## src/rtl/vec_mag_pkg.sv

```systemverilog
// Shared definitions for the vector-magnitude integer square-root block:
// FSM state type, width derivations from the operand width W, and the
// number of restoring iterations.
package vec_mag_pkg;

   typedef enum logic [1:0] {
      ST_IDLE = 2'd0,
      ST_SQR  = 2'd1,
      ST_ITER = 2'd2,
      ST_HOLD = 2'd3
   } state_t;

   // Root width: sqrt(2*(2^W-1)^2) < 2^(W+1)
   function automatic int unsigned mag_w(input int unsigned w);
      return w + 1;
   endfunction

   // Remainder width: x^2+y^2 needs 2W+1 bits, padded to an even bit-pair count
   function automatic int unsigned rem_w(input int unsigned w);
      return 2 * w + 2;
   endfunction

   // One result bit per iteration
   function automatic int unsigned iter_n(input int unsigned w);
      return w + 1;
   endfunction

   // Counter must reach iter_n(w) inclusive (the commit cycle)
   function automatic int unsigned cnt_w(input int unsigned w);
      return $clog2(w + 2);
   endfunction

endpackage

```

## src/rtl/vec_mag_isqrt_if.sv

```systemverilog
// Handshake bus for vec_mag_isqrt.
//   master: drives in_valid, x_in, y_in, out_ready (producer/consumer side)
//   slave : drives in_ready, out_valid, mag_out, rem_out (the block)
interface vec_mag_isqrt_if #(
   parameter int unsigned W = 8
);
   import vec_mag_pkg::*;

   localparam int unsigned MW = mag_w(W);
   localparam int unsigned RW = rem_w(W);

   logic          in_valid;
   logic          in_ready;
   logic [W-1:0]  x_in;
   logic [W-1:0]  y_in;
   logic          out_valid;
   logic          out_ready;
   logic [MW-1:0] mag_out;
   logic [RW-1:0] rem_out;

   modport master (
      output in_valid, x_in, y_in, out_ready,
      input  in_ready, out_valid, mag_out, rem_out
   );

   modport slave (
      input  in_valid, x_in, y_in, out_ready,
      output in_ready, out_valid, mag_out, rem_out
   );

endinterface

```

## src/rtl/isqrt_step.sv

```systemverilog
// One restoring square-root iteration (combinational).
//   rem_in/root_in : partial remainder and root so far
//   pair_in        : next two radicand bits, MSB first
//   rem_out/root_out: updated remainder and root (one more root bit)
module isqrt_step
   import vec_mag_pkg::*;
#(
   parameter int unsigned W = 8
) (
   input  logic [rem_w(W)-1:0] rem_in,
   input  logic [mag_w(W)-1:0] root_in,
   input  logic [1:0]          pair_in,
   output logic [rem_w(W)-1:0] rem_out,
   output logic [mag_w(W)-1:0] root_out
);
   localparam int unsigned MW = mag_w(W);
   localparam int unsigned RW = rem_w(W);

   logic [RW-1:0] rem_sh;
   logic [RW-1:0] trial;

   // Remainder stays below 2^(W+3), so the dropped top bits are always zero
   assign rem_sh = RW'({rem_in, pair_in});
   assign trial  = RW'({root_in, 2'b01});

   always_comb begin
      rem_out  = rem_sh;
      root_out = {root_in[MW-2:0], 1'b0};
      if (rem_sh >= trial) begin
         rem_out  = rem_sh - trial;
         root_out = {root_in[MW-2:0], 1'b1};
      end
   end

endmodule

```

## src/rtl/vec_mag_isqrt.sv

```systemverilog
// Integer magnitude of a 2-D vector: mag = floor(sqrt(x^2 + y^2)),
// rem = x^2 + y^2 - mag^2, computed bit-serially (one root bit per cycle).
// Ports:
//   clk  - clock, rising edge
//   rst  - asynchronous active-high reset
//   bus  - vec_mag_isqrt_if.slave: in_valid/in_ready/x_in/y_in in,
//          out_valid/out_ready/mag_out/rem_out out
// Parameters: W (operand width 4..16), SIGNED_IN (1 = two's complement).
// Build option: VEC_MAG_ROUND_EN rounds mag_out to nearest (rem_out unchanged).
module vec_mag_isqrt
   import vec_mag_pkg::*;
#(
   parameter int unsigned W         = 8,
   parameter bit          SIGNED_IN = 1'b0
) (
   input  logic               clk,
   input  logic               rst,
   vec_mag_isqrt_if.slave     bus
);
   localparam int unsigned MW = mag_w(W);
   localparam int unsigned RW = rem_w(W);
   localparam int unsigned SW = 2 * W + 1;
   localparam int unsigned NI = iter_n(W);
   localparam int unsigned CW = cnt_w(W);

   state_t        state;
   logic [W-1:0]  x_q;
   logic [W-1:0]  y_q;
   logic [RW-1:0] s_sh;
   logic [RW-1:0] rem_q;
   logic [MW-1:0] root_q;
   logic [CW-1:0] cnt;
   logic          in_ready_q;
   logic          out_valid_q;
   logic [MW-1:0] mag_q;
   logic [RW-1:0] rem_o_q;

   logic [W-1:0]  ax_c;
   logic [W-1:0]  ay_c;
   logic [SW-1:0] sum_c;
   logic [RW-1:0] rem_nx_c;
   logic [MW-1:0] root_nx_c;

   // Magnitude of an operand; -2^(W-1) maps to 2^(W-1), which fits unsigned W bits
   function automatic logic [W-1:0] abs_op(input logic [W-1:0] v);
      if (SIGNED_IN && v[W-1])
         return W'(~v + W'(1));
      return v;
   endfunction

   assign ax_c  = abs_op(x_q);
   assign ay_c  = abs_op(y_q);
   assign sum_c = SW'(ax_c) * SW'(ax_c) + SW'(ay_c) * SW'(ay_c);

   isqrt_step #(.W(W)) u_step (
      .rem_in   (rem_q),
      .root_in  (root_q),
      .pair_in  (s_sh[RW-1 -: 2]),
      .rem_out  (rem_nx_c),
      .root_out (root_nx_c)
   );

   // Control FSM and datapath registers; ports only change on the commit cycle
   always_ff @(posedge clk or posedge rst) begin
      if (rst) begin
         state       <= ST_IDLE;
         x_q         <= '0;
         y_q         <= '0;
         s_sh        <= '0;
         rem_q       <= '0;
         root_q      <= '0;
         cnt         <= '0;
         in_ready_q  <= 1'b1;
         out_valid_q <= 1'b0;
         mag_q       <= '0;
         rem_o_q     <= '0;
      end else begin
         case (state)
            ST_IDLE: begin
               if (bus.in_valid && in_ready_q) begin
                  x_q        <= bus.x_in;
                  y_q        <= bus.y_in;
                  in_ready_q <= 1'b0;
                  state      <= ST_SQR;
               end
            end
            ST_SQR: begin
               s_sh   <= RW'(sum_c);
               rem_q  <= '0;
               root_q <= '0;
               cnt    <= '0;
               state  <= ST_ITER;
            end
            ST_ITER: begin
               // NI shift/subtract cycles, then one commit cycle to the ports
               if (cnt == CW'(NI)) begin
                  rem_o_q     <= rem_q;
`ifdef VEC_MAG_ROUND_EN
                  mag_q       <= (rem_q > RW'(root_q)) ? root_q + MW'(1) : root_q;
`else
                  mag_q       <= root_q;
`endif
                  out_valid_q <= 1'b1;
                  state       <= ST_HOLD;
               end else begin
                  rem_q  <= rem_nx_c;
                  root_q <= root_nx_c;
                  s_sh   <= s_sh << 2;
                  cnt    <= cnt + CW'(1);
               end
            end
            ST_HOLD: begin
               if (bus.out_ready) begin
                  out_valid_q <= 1'b0;
                  in_ready_q  <= 1'b1;
                  state       <= ST_IDLE;
               end
            end
            default: begin
               state <= ST_IDLE;
            end
         endcase
      end
   end

   assign bus.in_ready  = in_ready_q;
   assign bus.out_valid = out_valid_q;
   assign bus.mag_out   = mag_q;
   assign bus.rem_out   = rem_o_q;

endmodule

```

## src/flat_wrapper.sv

```systemverilog
// flat-port wrapper written by rule: the top's interface ports become plain ports
module vec_mag_isqrt_flat import vec_mag_pkg::*;
#(
   parameter int unsigned W         = 8,
   parameter bit          SIGNED_IN = 1'b0
)
  (clk, rst, bus_in_valid, bus_x_in, bus_y_in, bus_out_ready, bus_in_ready, bus_out_valid, bus_mag_out, bus_rem_out);
  vec_mag_isqrt_if #(.W(W)) bus_i ();
  input  logic clk;
  input  logic rst;
  input wire logic [$bits(bus_i.in_valid)-1:0] bus_in_valid;
  input wire logic [$bits(bus_i.x_in)-1:0] bus_x_in;
  input wire logic [$bits(bus_i.y_in)-1:0] bus_y_in;
  input wire logic [$bits(bus_i.out_ready)-1:0] bus_out_ready;
  output wire logic [$bits(bus_i.in_ready)-1:0] bus_in_ready;
  output wire logic [$bits(bus_i.out_valid)-1:0] bus_out_valid;
  output wire logic [$bits(bus_i.mag_out)-1:0] bus_mag_out;
  output wire logic [$bits(bus_i.rem_out)-1:0] bus_rem_out;
  assign bus_i.in_valid = bus_in_valid;
  assign bus_i.x_in = bus_x_in;
  assign bus_i.y_in = bus_y_in;
  assign bus_i.out_ready = bus_out_ready;
  assign bus_in_ready = bus_i.in_ready;
  assign bus_out_valid = bus_i.out_valid;
  assign bus_mag_out = bus_i.mag_out;
  assign bus_rem_out = bus_i.rem_out;
  vec_mag_isqrt #(.W(W), .SIGNED_IN(SIGNED_IN)) u_core (.clk(clk), .rst(rst), .bus(bus_i));
endmodule
```

## config.mk

```make
export PLATFORM = ihp-sg13g2
export DESIGN_NAME = vec_mag_isqrt_flat
export DESIGN_NICKNAME = d
export VERILOG_FILES = /design/src/rtl/vec_mag_pkg.sv /design/src/rtl/vec_mag_isqrt_if.sv /design/src/rtl/isqrt_step.sv /design/src/rtl/vec_mag_isqrt.sv /design/src/flat_wrapper.sv
export SDC_FILE = /design/constraint.sdc
export NUM_CORES = 1
export LEC_CHECK = 0
export BUFFER_PORTS_ARGS = -buffer_cell sg13g2_buf_2
export CAP_MARGIN = 20
export CORE_UTILIZATION = 64
export DETAILED_ROUTE_END_ITERATION = 10
export GPL_ROUTABILITY_DRIVEN = 0
export GPL_TIMING_DRIVEN = 1
export PLACE_DENSITY = 0.89
export SYNTH_ARGS = -nofsm -noshare
export SYNTH_HDL_FRONTEND = slang
export SYNTH_SLANG_ARGS = --single-unit
```

## constraint.sdc

```tcl
create_clock -name clk -period 4 [get_ports clk]
set_input_delay 0.2 -clock clk [delete_from_list [all_inputs] [get_ports clk]]
set_output_delay 0.2 -clock clk [all_outputs]
set_load 0.005 [all_outputs]
```

==> Word level (Yosys, flattened, before mapping) <==
Cells that the tools add are included.
{ "classes": {"add_sub_neg": 3, "n_mul": 2, "magnitude_cmp": 1, "n_eq_ne": 8, "n_mux": 20, "reduce_logical": 11} }
{ "ops": {"columns": ["op", "count"], "rows": [
  ["18-bit one-hot mux with 2 select lines", 2],
  ["18-bit two-way mux", 3],
  ["8-bit by 8-bit multiplier with 16-bit output", 2],
  ["18-bit by 11-bit greater-or-equal comparator with 1-bit output", 1],
  ["9-bit one-hot mux with 2 select lines", 1],
  ["18-bit by 11-bit subtractor with 18-bit output", 1],
  ["16-bit by 16-bit adder with 17-bit output", 1],
  ["9-bit two-way mux", 1],
  ["3-bit AND reduction", 3],
  ["2-bit one-hot mux with 4 select lines", 1],
  ["4-bit one-hot mux with 2 select lines", 1],
  ["2-bit two-way mux", 3],
  ["2-bit AND reduction", 3],
  ["2-bit nonzero test", 3],
  ["1-bit two-way mux", 5],
  ["4-bit by 1-bit adder with 4-bit output, second input constant", 1],
  ["2-bit == test, second input constant", 2],
  ["4-bit == test, second input constant", 1],
  ["4-bit two-way mux", 1],
  ["2-bit by 1-bit != test with 1-bit output, second input constant", 2],
  ["2-bit != test, second input constant", 2],
  ["1-bit one-hot mux with 2 select lines", 2],
  ["2-bit by 1-bit == test with 1-bit output, second input constant", 1],
  ["2-bit logical NOT", 1],
  ["1-bit logical AND", 1]
]} }
{ "word_totals": {"reg_bits": 96, "input_bits": 20, "wordCells": 56} }

==> Depth between registers and ports, before layout <==
Gate-level depths: netlist (run 1).
{ "logic_depth": {"depth_word": 4, "mapped_depth": 24, "depth_no_buf": 19} }

==> By module <==
A second synthesis (run 1) with hierarchy kept.
{ "hier_totals": {"hier_cells": 1305, "hier_area_um2": 16865.3} }
{ "modules_own_cells": {"columns": ["mod", "instances", "cells_each", "area_each_um2", "seq_area_each_um2"], "rows": [
  ["vec_mag_isqrt", 1, 1179, 15555.4, 4702.9],
  ["isqrt_step", 1, 126, 1310.0, 0.0]
]} }

==> Worst setup path before layout (run 1) <==
No wires, ideal clock.
{ "synth_path": {"path_type": "reg2reg", "start": "register u_core.y_q[1], in the netlist u_core.ay_c[1]", "end": "register u_core.s_sh[14]", "setup_time_ps": 127, "arrival_ps": 2775, "t_required_ps": 3873, "path_slack_ps": 1098, "stages_incl_launch_ff": 22, "n_path_buf": 2, "synth_period_minus_slack_ps": 2902, "cell_sequence": "dfrbpq_1 -> buf_16 -> nand2_2 -> xor2_1 -> xor2_1 -> a221oi_1 -> buf_4 -> nor2_2 -> xnor2_1 -> xnor2_1 -> xor2_1 -> xnor2_1 -> xnor2_1 -> a221oi_1 -> a22oi_1 -> nand3b_1 -> nand2_1 -> nand2b_2 -> a22oi_1 -> o21ai_1 -> xnor2_1 -> o21ai_1"} }
{ "synth_via": {"elab_chain_cells": 3} }
{ "synth_lines": {"columns": ["element", "line", "text"], "rows": [
  ["start: declaration", "vec_mag_isqrt.sv:28", "logic [W-1:0] y_q;"],
  ["start signal: assignment", "vec_mag_isqrt.sv:82", "y_q <= bus.y_in;"],
  ["8-bit by 8-bit multiplier with 16-bit output", "vec_mag_isqrt.sv:53", "assign sum_c = SW'(ax_c) * SW'(ax_c) + SW'(ay_c) * SW'(ay_c);"],
  ["16-bit by 16-bit adder with 17-bit output", "vec_mag_isqrt.sv:53", null],
  ["18-bit one-hot mux with 2 select lines", "vec_mag_isqrt.sv:78", "case (state)"],
  ["end signal: assignment", "vec_mag_isqrt.sv:88", "s_sh <= RW'(sum_c);"],
  ["end signal: assignment", "vec_mag_isqrt.sv:108", "s_sh <= s_sh << 2;"],
  ["end: declaration", "vec_mag_isqrt.sv:29", "logic [RW-1:0] s_sh;"]
]} }
Every way passes these cells.
A chain may end at the register's enable or synchronous reset.

==> Worst setup path in the final report (run 1) <==
Ends and elaborated chain as after synthesis.

==> key figures, run 1 <==
Worst setup path
  – R2r startpoint: u_core.ay_c[1]$_DFFE_PP0P_
  – Critical path's slowest cell: a221oi_1
  – Worst EP required: between 4000 and 5000 ps
  – Critical Path AT: 3780 ps
  – Worst r2r dst: u_core.s_sh[14]$_DFFE_PP0P_
  – Crit path kind: register to register
  – R2r setup slk: a little under 400 ps
  – Critical Path Sink Type: register
  – Reg2reg path depth: 20
  – CP peak stage delay: roughly 370 ps
  – Critical path launch point type: register
  – Worst-path cell chain: buf_1 -> nand2_2 -> xor2_1 -> xor2_1 -> a221oi_1 -> nor2_2 -> xnor2_1 -> xnor2_1 -> xor2_1 -> o21ai_1 -> nor2_1 -> a221oi_1 -> a22oi_1 -> nand3b_1 -> nand2_1 -> nand2b_2 -> a22oi_1 -> o21ai_1 -> xnor2_1 -> o21ai_1
  – Crit-path max FO: 7

Min path
  – Hold WC Path Type: primary input to register
  – Worst hold start: bus_y_in[7]
  – Worst Hold Path Cells: 3
  – Hold Path Sink: u_core.ay_c[7]$_DFFE_PP0P_

Final layout
  – Area Overhead vs Synth: 5.07%
  – Fin cells: approximately 1500
  – Layout cell share with drive strength beyond 1: 0.0640
  – Multi-input gate area: 11400 sq um
  – Seq. cell area: about 4700 sq um
  – Final net count: roughly 1500
  – Ant. Diodes: 0
  – FILL cells: roughly 1300
  – Cell area after layout: approximately 18000 sq um

Synth
  – Main flop type after synthesis: dfrbpq_1
  – Warnings from Yosys: 1
  – Mean area per synthesized cell: about 13 sq um
  – Syn Inst Count: approximately 1400
  – Synth cell types: 42
  – Seq cells post-synth: 96
  – Mapped cell area: between 15000 and 20000 sq um
  – Mapped Nets: about 1400
  – Sequential area share after synthesis: 0.267

STA
  – RSZ-0062 raised after global routing: false
  – Hold WS: ~65 ps
  – Slew headroom: 0.833
  – Final setup viols: 0
  – Final Hold Fails: 0
  – Pins over their fanout limit: 1
  – Max Fclk: between 200 and 300 MHz
  – Period utilization: 0.903
  – Worst clock skew: ~4.5 ps
  – Worst Tran Pin Value: 418 ps
  – Pins Over Slew Limit: 0
  – Setup_tns: 0 ps
  – Final min period: about 3600 ps

Floorplanning
  – Tapcells: 0
  – Io pins: about 50
  – Starting Density: 0.656
  – Total Die Area: ~40000 sq um
  – Chip height: around 200 microns
  – Row count: 43
  – Core box area: 26800 sq um
  – Die W: 201 microns

CTS
  – H-tree Lvls: 4
  – Cts repair resizes: 0
  – Clock Latency Late Sink: ~300 ps
  – Num CTS Buffers: 17
  – Post-CTS Setup Inserts: 0
  – CTS Hold Buffers Added: 0
  – Clock Sinks: 96
  – Deepest clock path buffer count: 2
  – Clk root buf: buf_8
  – Clk slew on worst S/H paths: 30 ps
  – CTS tree: built

Route
  – Total wire length: 36700 microns
  – Metal4 wire length: approximately 3700 microns
  – Routed Antenna Nets: 0
  – WL per Instance: roughly 25 microns
  – DRT iter0 DRCs: 953
  – First-pass DRT Iterations: 5
  – Vias per cell: about 7.0
  – Wl on Metal2: roughly 19000 microns
  – Top Layer Used: Metal5
  – Metal3 routed WL: roughly 14000 microns
  – Drt drc: 0
  – Vias: between 10000 and 15000

Global routing
  – First-pass GRT wire length: between 50000 and 60000 microns
  – Initial antenna violation count: 0
  – Overall global routing resource usage: 0.121
  – Global route overflow: 0
  – Vias in the first global route: between 9000 and 10000
  – Pin count of the biggest net entering global routing: 17

Placement
  – Placed instance area: 17700 sq um
  – Buffers added on ports: 48
  – Placed cells: 1433
  – Hpwl dp: around 29000 microns

Run status
  – Status: finished with violations
  – Failing checks: fanout limit

Run
  – MaxCap Viol Count: 0
-- layout by cell type (no fill, tap or decap), types with 12 or more instances in the layout --
master	instances
a21o_1	29
a21oi_1	96
a221oi_1	26
a22oi_1	55
and2_1	42
buf_1	126
buf_16	16
buf_2	50
dfrbpq_1	96
inv_1	49
mux2_1	40
nand2_1	173
nand2b_1	35
nand3_1	55
nand3b_1	12
nand4_1	19
nor2_1	93
nor2b_1	15
nor3_1	36
o21ai_1	185
or2_1	12
xnor2_1	103
xor2_1	35
-- cells by family after synthesis --
logic type / count (synthesis) / share of synthesized area
xor gates and xnor gates: 138 / 0.114
DFF: 96 / 0.267
AOI/OAI and AO/OA: 393 / 0.223
buffers and inverters: 173 / 0.0865
and+or+nand+nor: 539 / 0.266
muxes: 42 / 0.0435
-- metal layers --
layer	track usage	vias to the layer above
Metal5	0	-
Metal3	0.167	614
Metal4	0.00940	14
Metal1	-	4974
Metal2	0.327	4574
-- per-stage QoR --
step | utilization | worst slack (ps)
after floorplan | - | 1100
after global placement | 0.660 | 574
after detailed placement | 0.660 | 449
after CTS | 0.688 | 428
after global routing | 0.689 | 36.4
final | 0.689 | 387
-- Yosys cell counts (2+ instances only) --
master | count | share of area
or2_2 | 2 | 0.0012
xnor2_1 | 103 | 0.085
nand2b_1 | 35 | 0.018
a221oi_1 | 26 | 0.021
inv_1 | 49 | 0.015
buf_8 | 10 | 0.013
and2_1 | 42 | 0.022
or2_1 | 12 | 0.0062
nand2_2 | 6 | 0.0037
and3_1 | 10 | 0.0072
mux2_2 | 2 | 0.0023
nand4_1 | 19 | 0.012
a21o_1 | 29 | 0.021
a21oi_2 | 2 | 0.0016
or4_1 | 2 | 0.0016
buf_2 | 29 | 0.015
dfrbpq_1 | 96 | 0.27
and4_2 | 2 | 0.0019
nand2_1 | 173 | 0.071
nor4_1 | 7 | 0.0043
or3_2 | 2 | 0.0016
buf_1 | 69 | 0.028
nand3_1 | 55 | 0.028
nor3_1 | 36 | 0.019
nor2b_1 | 15 | 0.0077
xor2_1 | 35 | 0.029
or3_1 | 3 | 0.0022
mux2_1 | 40 | 0.041
buf_4 | 14 | 0.012
a21oi_1 | 96 | 0.049
o21ai_1 | 185 | 0.095
nand3b_1 | 12 | 0.0087
nor3_2 | 3 | 0.0028
and4_1 | 5 | 0.0041
nor2_1 | 93 | 0.038
a22oi_1 | 55 | 0.034
nor4_2 | 2 | 0.0025
-- flip-flops by register name (all words and copies together), names as in the netlist --
| name | cells |
|---|---|
| u_core.bus.out_valid | 1 |
| u_core.bus.in_ready | 1 |
| u_core.ay_c | 8 |
| u_core.rem_q | 18 |
| u_core.s_sh | 18 |
| u_core.state | 2 |
| u_core.ax_c | 8 |
| u_core.root_q | 9 |
| u_core.bus.rem_out | 18 |
| u_core.bus.mag_out | 9 |
| u_core.cnt | 4 |
-- worst max-delay path: cells and delay by family (launching register included) --
kind	cells	cell delay, ps
buf+inv	1	170
compound gates	7	1350
simple gates	6	680
xor+xnor	6	1060
flops	1	230
-- how the worst max path moves through the flow --
stage	to	slack, ps	startpoint	depth (start not counted)
6_report	u_core.s_sh[14]$_DFFE_PP0P_	390	u_core.ay_c[1]$_DFFE_PP0P_	20
5_1_grt	u_core.s_sh[14]$_DFFE_PP0P_	40	u_core.ay_c[1]$_DFFE_PP0P_	20
4_1_cts	u_core.s_sh[14]$_DFFE_PP0P_	430	u_core.ay_c[1]$_DFFE_PP0P_	20
3_5_place_dp	u_core.s_sh[14]$_DFFE_PP0P_	450	u_core.ay_c[2]$_DFFE_PP0P_	21
3_3_place_gp	u_core.s_sh[14]$_DFFE_PP0P_	570	u_core.ay_c[2]$_DFFE_PP0P_	21
2_1_floorplan	u_core.s_sh[14]$_DFFE_PP0P_	1100	u_core.ay_c[1]$_DFFE_PP0P_	21
-- layout make-up --
| cell class | instances | share of cell area |
|---|---|---|
| multi-input cells | 1112 | 0.615 |
| clock buffers | 17 | 0.0405 |
| repair buffers | 177 | 0.0753 |
| flip-flops and latches | 96 | 0.254 |
| inverters | 50 | 0.0148 |
Power of run 1 is not shown: default switching activity piles up to over one toggle a cycle in this logic, so the estimate is an artifact.
==> run 2: changes to the inputs <==
--- a/config.mk
+++ b/config.mk
@@ -7,11 +7,12 @@
 export LEC_CHECK = 0
 export BUFFER_PORTS_ARGS = -buffer_cell sg13g2_buf_2
 export CAP_MARGIN = 20
-export CORE_UTILIZATION = 64
+export CORE_UTILIZATION = 35
 export DETAILED_ROUTE_END_ITERATION = 10
 export GPL_ROUTABILITY_DRIVEN = 0
 export GPL_TIMING_DRIVEN = 1
-export PLACE_DENSITY = 0.89
+export HOLD_SLACK_MARGIN = 0.1
+export PLACE_DENSITY = 0.56
 export SYNTH_ARGS = -nofsm -noshare
 export SYNTH_HDL_FRONTEND = slang
 export SYNTH_SLANG_ARGS = --single-unit
==> key figures, run 2 (same netlist as run 1, synthesis figures left out) <==
STA
  – Worst clock skew: 15.6 ps (+11.1 ps)
  – Final Hold Fails: 0 (unchanged)
  – Max Fclk: 274 MHz (-0.90%)
  – Final min period: 3650 ps (+32.8 ps)
  – Pins over their fanout limit: 1 (unchanged)
  – Worst Tran Pin Value: 484 ps (+66.3 ps)
  – Pins Over Slew Limit: 0 (unchanged)
  – Period utilization: 0.911 (+0.00819)
  – Worst setup margin: 354 ps (-32.8 ps)
  – Setup_tns: 0 ps (unchanged)
  – Final setup viols: 0 (unchanged)
  – Slew headroom: 0.807 (-0.0264)
  – RSZ-0062 raised after global routing: false

Route
  – Vias per cell: 6.68 (-4.7%)
  – Total wire length: 38400 microns (+4.5%)
  – DRT iter0 DRCs: 667 (-30%)
  – Routed Antenna Nets: 0 (unchanged)
  – Drt drc: 0 (unchanged)
  – WL per Instance: 26.2 microns (+3.6%)
  – First-pass DRT Iterations: 4 (-1)
  – Vias: 9778 (-3.9%)

Worst setup path
  – R2r setup slk: 350 ps (-30 ps)
  – Worst Path Buf+Inv: 3 (+2)
  – Worst EP required: 4180 ps (about the same)
  – Delay-heaviest family, CP: compound AO/OA/AOI/OAI gates
  – Critical path launch point type: register
  – Critical path's slowest cell: a221oi_1
  – CP peak stage delay: 300 ps (-70 ps)
  – R2r startpoint: u_core.ay_c[0]$_DFFE_PP0P_
  – Crit path kind: register to register
  – Reg2reg path depth: 22 (+10%)
  – Worst r2r dst: u_core.s_sh[14]$_DFFE_PP0P_
  – Critical Path AT: 3830 ps (+50 ps)
  – Critical Path Sink Type: register
  – Cell mode on critical path: a221oi_1
  – Worst-path cell chain: buf_2 -> buf_1 -> buf_2 -> and4_2 -> a221oi_1 -> and3_1 -> a221oi_1 -> xnor2_1 -> nand3_1 -> a221oi_1 -> nor3_1 -> o21ai_1 -> nor2_1 -> a221oi_1 -> a22oi_1 -> nand3b_1 -> nand2_1 -> nand2b_2 -> a22oi_1 -> o21ai_1 -> xnor2_1 -> o21ai_1
  – Crit-path max FO: 8 (+1)

CTS
  – H-tree Lvls: 4 (unchanged)
  – Clock Sinks: 96 (unchanged)
  – Clk root buf: buf_8
  – CTS tree: built
  – Clock Latency Late Sink: 300 ps (about the same)
  – Num CTS Buffers: 17 (unchanged)
  – Clk slew on worst S/H paths: 30 ps (about the same)
  – Cts repair resizes: 0 (unchanged)
  – Deepest clock path buffer count: 2 (unchanged)

Global routing
  – Pin count of the biggest net entering global routing: 17 (unchanged)
  – Global route overflow: 0 (unchanged)
  – First-pass GRT wire length: 61700 microns (+4.9%)
  – Initial antenna violation count: 0 (unchanged)
  – Vias in the first global route: 9507 (+2.3%)
  – Overall global routing resource usage: 0.0753 (-0.0461)

Run status
  – Failing checks: fanout limit
  – Status: finished with violations

Final layout
  – Multi-input gate area: 11400 sq um (unchanged)
  – Commonest non-fill, non-tap cells in the layout: o21ai_1 (185), nand2_1 (173), buf_1 (118)
  – FILL cells: 3202 (+140%)
  – Final net count: 1486 (+0.81%)
  – Cell area after layout: 18700 sq um (+1.2%)
  – Layout cell share with drive strength beyond 1: 0.0669 (+0.00289)
  – Seq. cell area: 4700 sq um (unchanged)
  – Util after Layout: 0.381 (-0.307)
  – Area Overhead vs Synth: 6.31%
  – Ant. Diodes: 0 (unchanged)
  – Commonest non-fill, non-tap cell in the layout: o21ai_1

Placement
  – Placed instance area: 17700 sq um (-0.12%)
  – Buffers added on ports: 48 (unchanged)
  – Hpwl dp: 30700 microns (+7.3%)
  – Pre-CTS setup slack: 399 ps (-50.5 ps)

Floorplanning
  – Row count: 58 (+35%)
  – Die W: 259 microns (+29%)
  – Total Die Area: 67200 sq um (+67%)
  – Tapcells: 0 (unchanged)
  – Core box area: 49000 sq um (+83%)
  – Starting Density: 0.359 (-0.297)
  – Chip height: 259 microns (+29%)
  – Io pins: 49 (unchanged)

Min path
  – Worst Hold Path Cells: 3 (unchanged)
  – Worst hold start: bus_x_in[6]
  – Hold WC Path Type: primary input to register
  – Hold Path Sink: u_core.ax_c[6]$_DFFE_PP0P_

Run
  – MaxCap Viol Count: 0 (unchanged)
==> run 2: cell types whose count changed in the layout (fill, tap and decap cells not counted), sizes merged <==
cell / previous run / this run
buf: 194 / 191
dlygate4sd3: 0 / 15
==> run 2: worst max-delay path by stage <==
stage / start / endpoint / slack (ps) / depth (start not counted)
2_1_floorplan: u_core.ay_c[1]$_DFFE_PP0P_ / u_core.s_sh[14]$_DFFE_PP0P_ / 1100 / 21
3_3_place_gp: u_core.ay_c[6]$_DFFE_PP0P_ / u_core.s_sh[14]$_DFFE_PP0P_ / 420 / 19
3_5_place_dp: u_core.ay_c[0]$_DFFE_PP0P_ / u_core.s_sh[14]$_DFFE_PP0P_ / 400 / 22
4_1_cts: u_core.ay_c[6]$_DFFE_PP0P_ / u_core.s_sh[14]$_DFFE_PP0P_ / 380 / 19
5_1_grt: u_core.ay_c[3]$_DFFE_PP0P_ / u_core.s_sh[10]$_DFFE_PP0P_ / 40 / 22
6_report: u_core.ay_c[0]$_DFFE_PP0P_ / u_core.s_sh[14]$_DFFE_PP0P_ / 350 / 22
==> run 2: area by class of cell <==
type                    count  area share
multi-input cells        1112       0.608
flip-flops and latches     96       0.251
repair buffers            189      0.0860
clock buffers              17      0.0401
inverters                  50      0.0146
==> run 2: metrics by stage <==
step,hold slack [ps],instances
CTS,104,1461
global route,119,1464
finish,126,1464
global placement,275,1429
detailed placement,276,1429
floorplan,262,1381
==> run 2: worst reg2reg max path, delay by kind of cell (launching register included) <==
kind            cells  stage delay (ps)
simple gates        8             1010
compound gates      9             1500
xor+xnor            2              350
flops               1              230
buf+inv             3              450
==> run 2: timing repair <==
| action | CTS | global route |
|---|---|---|
| endpoints found under the hold margin | 15 | 0 |
| endpoints found under the setup margin | 0 | 1 |
| hold buffers | 15 | 0 |
| setup buffers | 0 | 3 |
==> run 2: routing by layer <==
| layer | vias up | global-route usage | wire, microns |
|---|---|---|---|
| Metal5 | - | 0 | 34 |
| Metal4 | 7 | 0.00172 | 1810 |
| Metal3 | 303 | 0.119 | 17000 |
| Metal2 | 4464 | 0.188 | 19500 |
| Metal1 | 5004 | - | - |
Power of run 2 is left out for the same reason.
==> run 3: changes to the inputs <==
--- a/config.mk
+++ b/config.mk
@@ -10,7 +10,7 @@
 export CORE_UTILIZATION = 35
 export DETAILED_ROUTE_END_ITERATION = 10
 export GPL_ROUTABILITY_DRIVEN = 0
-export GPL_TIMING_DRIVEN = 1
+export GPL_TIMING_DRIVEN = 0
 export HOLD_SLACK_MARGIN = 0.1
 export PLACE_DENSITY = 0.56
 export SYNTH_ARGS = -nofsm -noshare
==> key figures, run 3 (same netlist as run 1, synthesis figures left out) <==
Run status
  – Status: finished with violations
  – Failing checks: fanout limit

STA
  – Pins over their fanout limit: 1 (unchanged)
  – Max Fclk: 269 MHz (-2.0%)
  – Final setup viols: 0 (unchanged)
  – Worst clock skew: 11.5 ps (-4.05 ps)
  – Worst Tran Pin Value: 519 ps (+34.5 ps)
  – Final min period: 3720 ps (+74.6 ps)
  – Period utilization: 0.930 (+0.0187)
  – Pins Over Slew Limit: 0 (unchanged)
  – Slew headroom: 0.793 (-0.0138)
  – Final Hold Fails: 0 (unchanged)

Route
  – Vias per cell: 6.63 (-0.79%)
  – Metal3 routed WL: 21100 microns (+24%)
  – Total wire length: 46500 microns (+21%)
  – Wl on Metal2: 23000 microns (+17%)
  – Drt drc: 0 (unchanged)
  – Vias: 10400 (+6.9%)
  – First-pass DRT Iterations: 5 (+1)
  – DRT iter0 DRCs: 798 (+20%)
  – Metal4 wire length: 2170 microns (+19%)
  – Routed Antenna Nets: 0 (unchanged)
  – WL per Instance: 29.5 microns (+12%)

Floorplanning
  – Total Die Area: 67200 sq um (unchanged)
  – Row count: 58 (unchanged)
  – Starting Density: 0.359 (unchanged)
  – Chip height: 259 microns (unchanged)
  – Core box area: 49000 sq um (unchanged)
  – Io pins: 49 (unchanged)
  – Tapcells: 0 (unchanged)
  – Die W: 259 microns (unchanged)

Min path
  – Hold WC Path Type: register to register

Worst setup path
  – R2r setup slk: 280 ps (-70 ps)
  – Worst EP required: 4170 ps (about the same)
  – Cell mode on critical path: o21ai_1
  – Critical Path Sink Type: register
  – Critical path's slowest cell: dfrbpq_1
  – Critical path launch point type: register
  – Crit path kind: register to register
  – CP peak stage delay: 210 ps (-90 ps)
  – Crit-path max FO: 8 (unchanged)
  – Critical Path AT: 3890 ps (+60 ps)

CTS
  – CTS tree: built
  – Clock Sinks: 96 (unchanged)
  – Clk root buf: buf_8
  – Clock Latency Late Sink: 310 ps (about the same)
  – Clk slew on worst S/H paths: 30 ps (about the same)
  – Num CTS Buffers: 17 (unchanged)
  – Deepest clock path buffer count: 2 (unchanged)
  – H-tree Lvls: 4 (unchanged)

Global routing
  – First-pass GRT wire length: 71600 microns (+16%)
  – Initial antenna violation count: 0 (unchanged)
  – Pin count of the biggest net entering global routing: 17 (unchanged)
  – Global route overflow: 0 (unchanged)
  – Vias in the first global route: 10200 (+7.0%)
  – Overall global routing resource usage: 0.0905 (+0.0151)

Placement
  – Buffers added on ports: 48 (unchanged)
  – Hpwl dp: 37100 microns (+21%)

Final layout
  – Area Overhead vs Synth: 13.5%
  – Layout cell share with drive strength beyond 1: 0.102 (+0.0352)
  – Final net count: 1599 (+7.6%)
  – Commonest non-fill, non-tap cells in the layout: o21ai_1 (185), nand2_1 (173), buf_1 (171)
  – Util after Layout: 0.407 (+0.0260)
  – Commonest non-fill, non-tap cell in the layout: o21ai_1
  – FILL cells: 3194 (-0.25%)
  – Ant. Diodes: 0 (unchanged)

Run
  – MaxCap Viol Count: 0 (unchanged)
==> run 3: cell types whose count changed in the layout (fill, tap and decap cells not counted), moves of 2 or more <==
| cell | previous run | this run |
|---|---|---|
| buf_4 | 0 | 14 |
| buf_1 | 118 | 171 |
| a21oi_2 | 2 | 4 |
| nor2_2 | 1 | 3 |
| nor2_1 | 93 | 91 |
| a21oi_1 | 96 | 94 |
| buf_8 | 1 | 13 |
| dlygate4sd3_1 | 15 | 18 |
| buf_2 | 56 | 86 |
==> run 3: path summary, 6_finish.rpt <==
path	from	endpoint	depth (start not counted)
max reg2reg	u_core.ay_c[1]$_DFFE_PP0P_	u_core.s_sh[14]$_DFFE_PP0P_	29
min in group asynchronous	rst	u_core.ay_c[2]$_DFFE_PP0P_	3
min reg2reg	u_core.bus.mag_out[3]$_DFFE_PP0P_	u_core.bus.mag_out[3]$_DFFE_PP0P_	2
max in group asynchronous	rst	u_core.bus.mag_out[8]$_DFFE_PP0P_	6
min	u_core.bus.mag_out[3]$_DFFE_PP0P_	u_core.bus.mag_out[3]$_DFFE_PP0P_	2
max	u_core.ay_c[1]$_DFFE_PP0P_	u_core.s_sh[14]$_DFFE_PP0P_	29
==> run 3: repair_timing <==
| item | in CTS | in global routing |
|---|---|---|
| gates resized for setup | 1 | 9 |
| setup endpoints to repair | 3 | 7 |
| setup buffers | 4 | 19 |
| hold buffers | 17 | 1 |
| hold endpoints to repair | 17 | 1 |
| pin swaps | 2 | 13 |
| cloned | 0 | 0 |
==> run 3: layer usage <==
metal	vias up	part of all wire	global-route usage
Metal5	-	0.0058	0.00137
Metal4	20	0.047	0.00293
Metal3	345	0.45	0.146
Metal2	4845	0.49	0.219
Metal1	5239	-	-
==> run 3: through the flow <==
step / worst slack [ps] / instances / hold WS (ps) / TNS (ps) / instance area [sq um]
floorplan: 1100 / 1381 / 262 / 0 / 17600
global route: -20.9 / 1577 / 297 / -20.9 / 20000
finish: 279 / 1577 / 281 / 0 / 20000
global placement: 398 / 1429 / 273 / 0 / 18000
detailed placement: -149 / 1519 / 276 / -336 / 18700
CTS: -6.90 / 1557 / 115 / -6.90 / 19800
==> run 3: final cells by class <==
type,instances,area (sq um),area share
multi-input cells,1112,11400,0.571
repair buffers,179,1600,0.0800
plain buffers,123,1250,0.0625
inverters,50,274,0.0137
clock buffers,17,749,0.0375
flip-flops and latches,96,4700,0.235
==> run 3: worst max-delay path, delay by kind of cell (launching register included) <==
kind                      cells  cell delay, ps
buffers and inverters        10            1280
and+or+nand+nor               7             800
AOI/OAI and AO/OA             8             780
xor gates and xnor gates      4             510
DFF                           1             210
Power of run 3 is left out for the same reason.
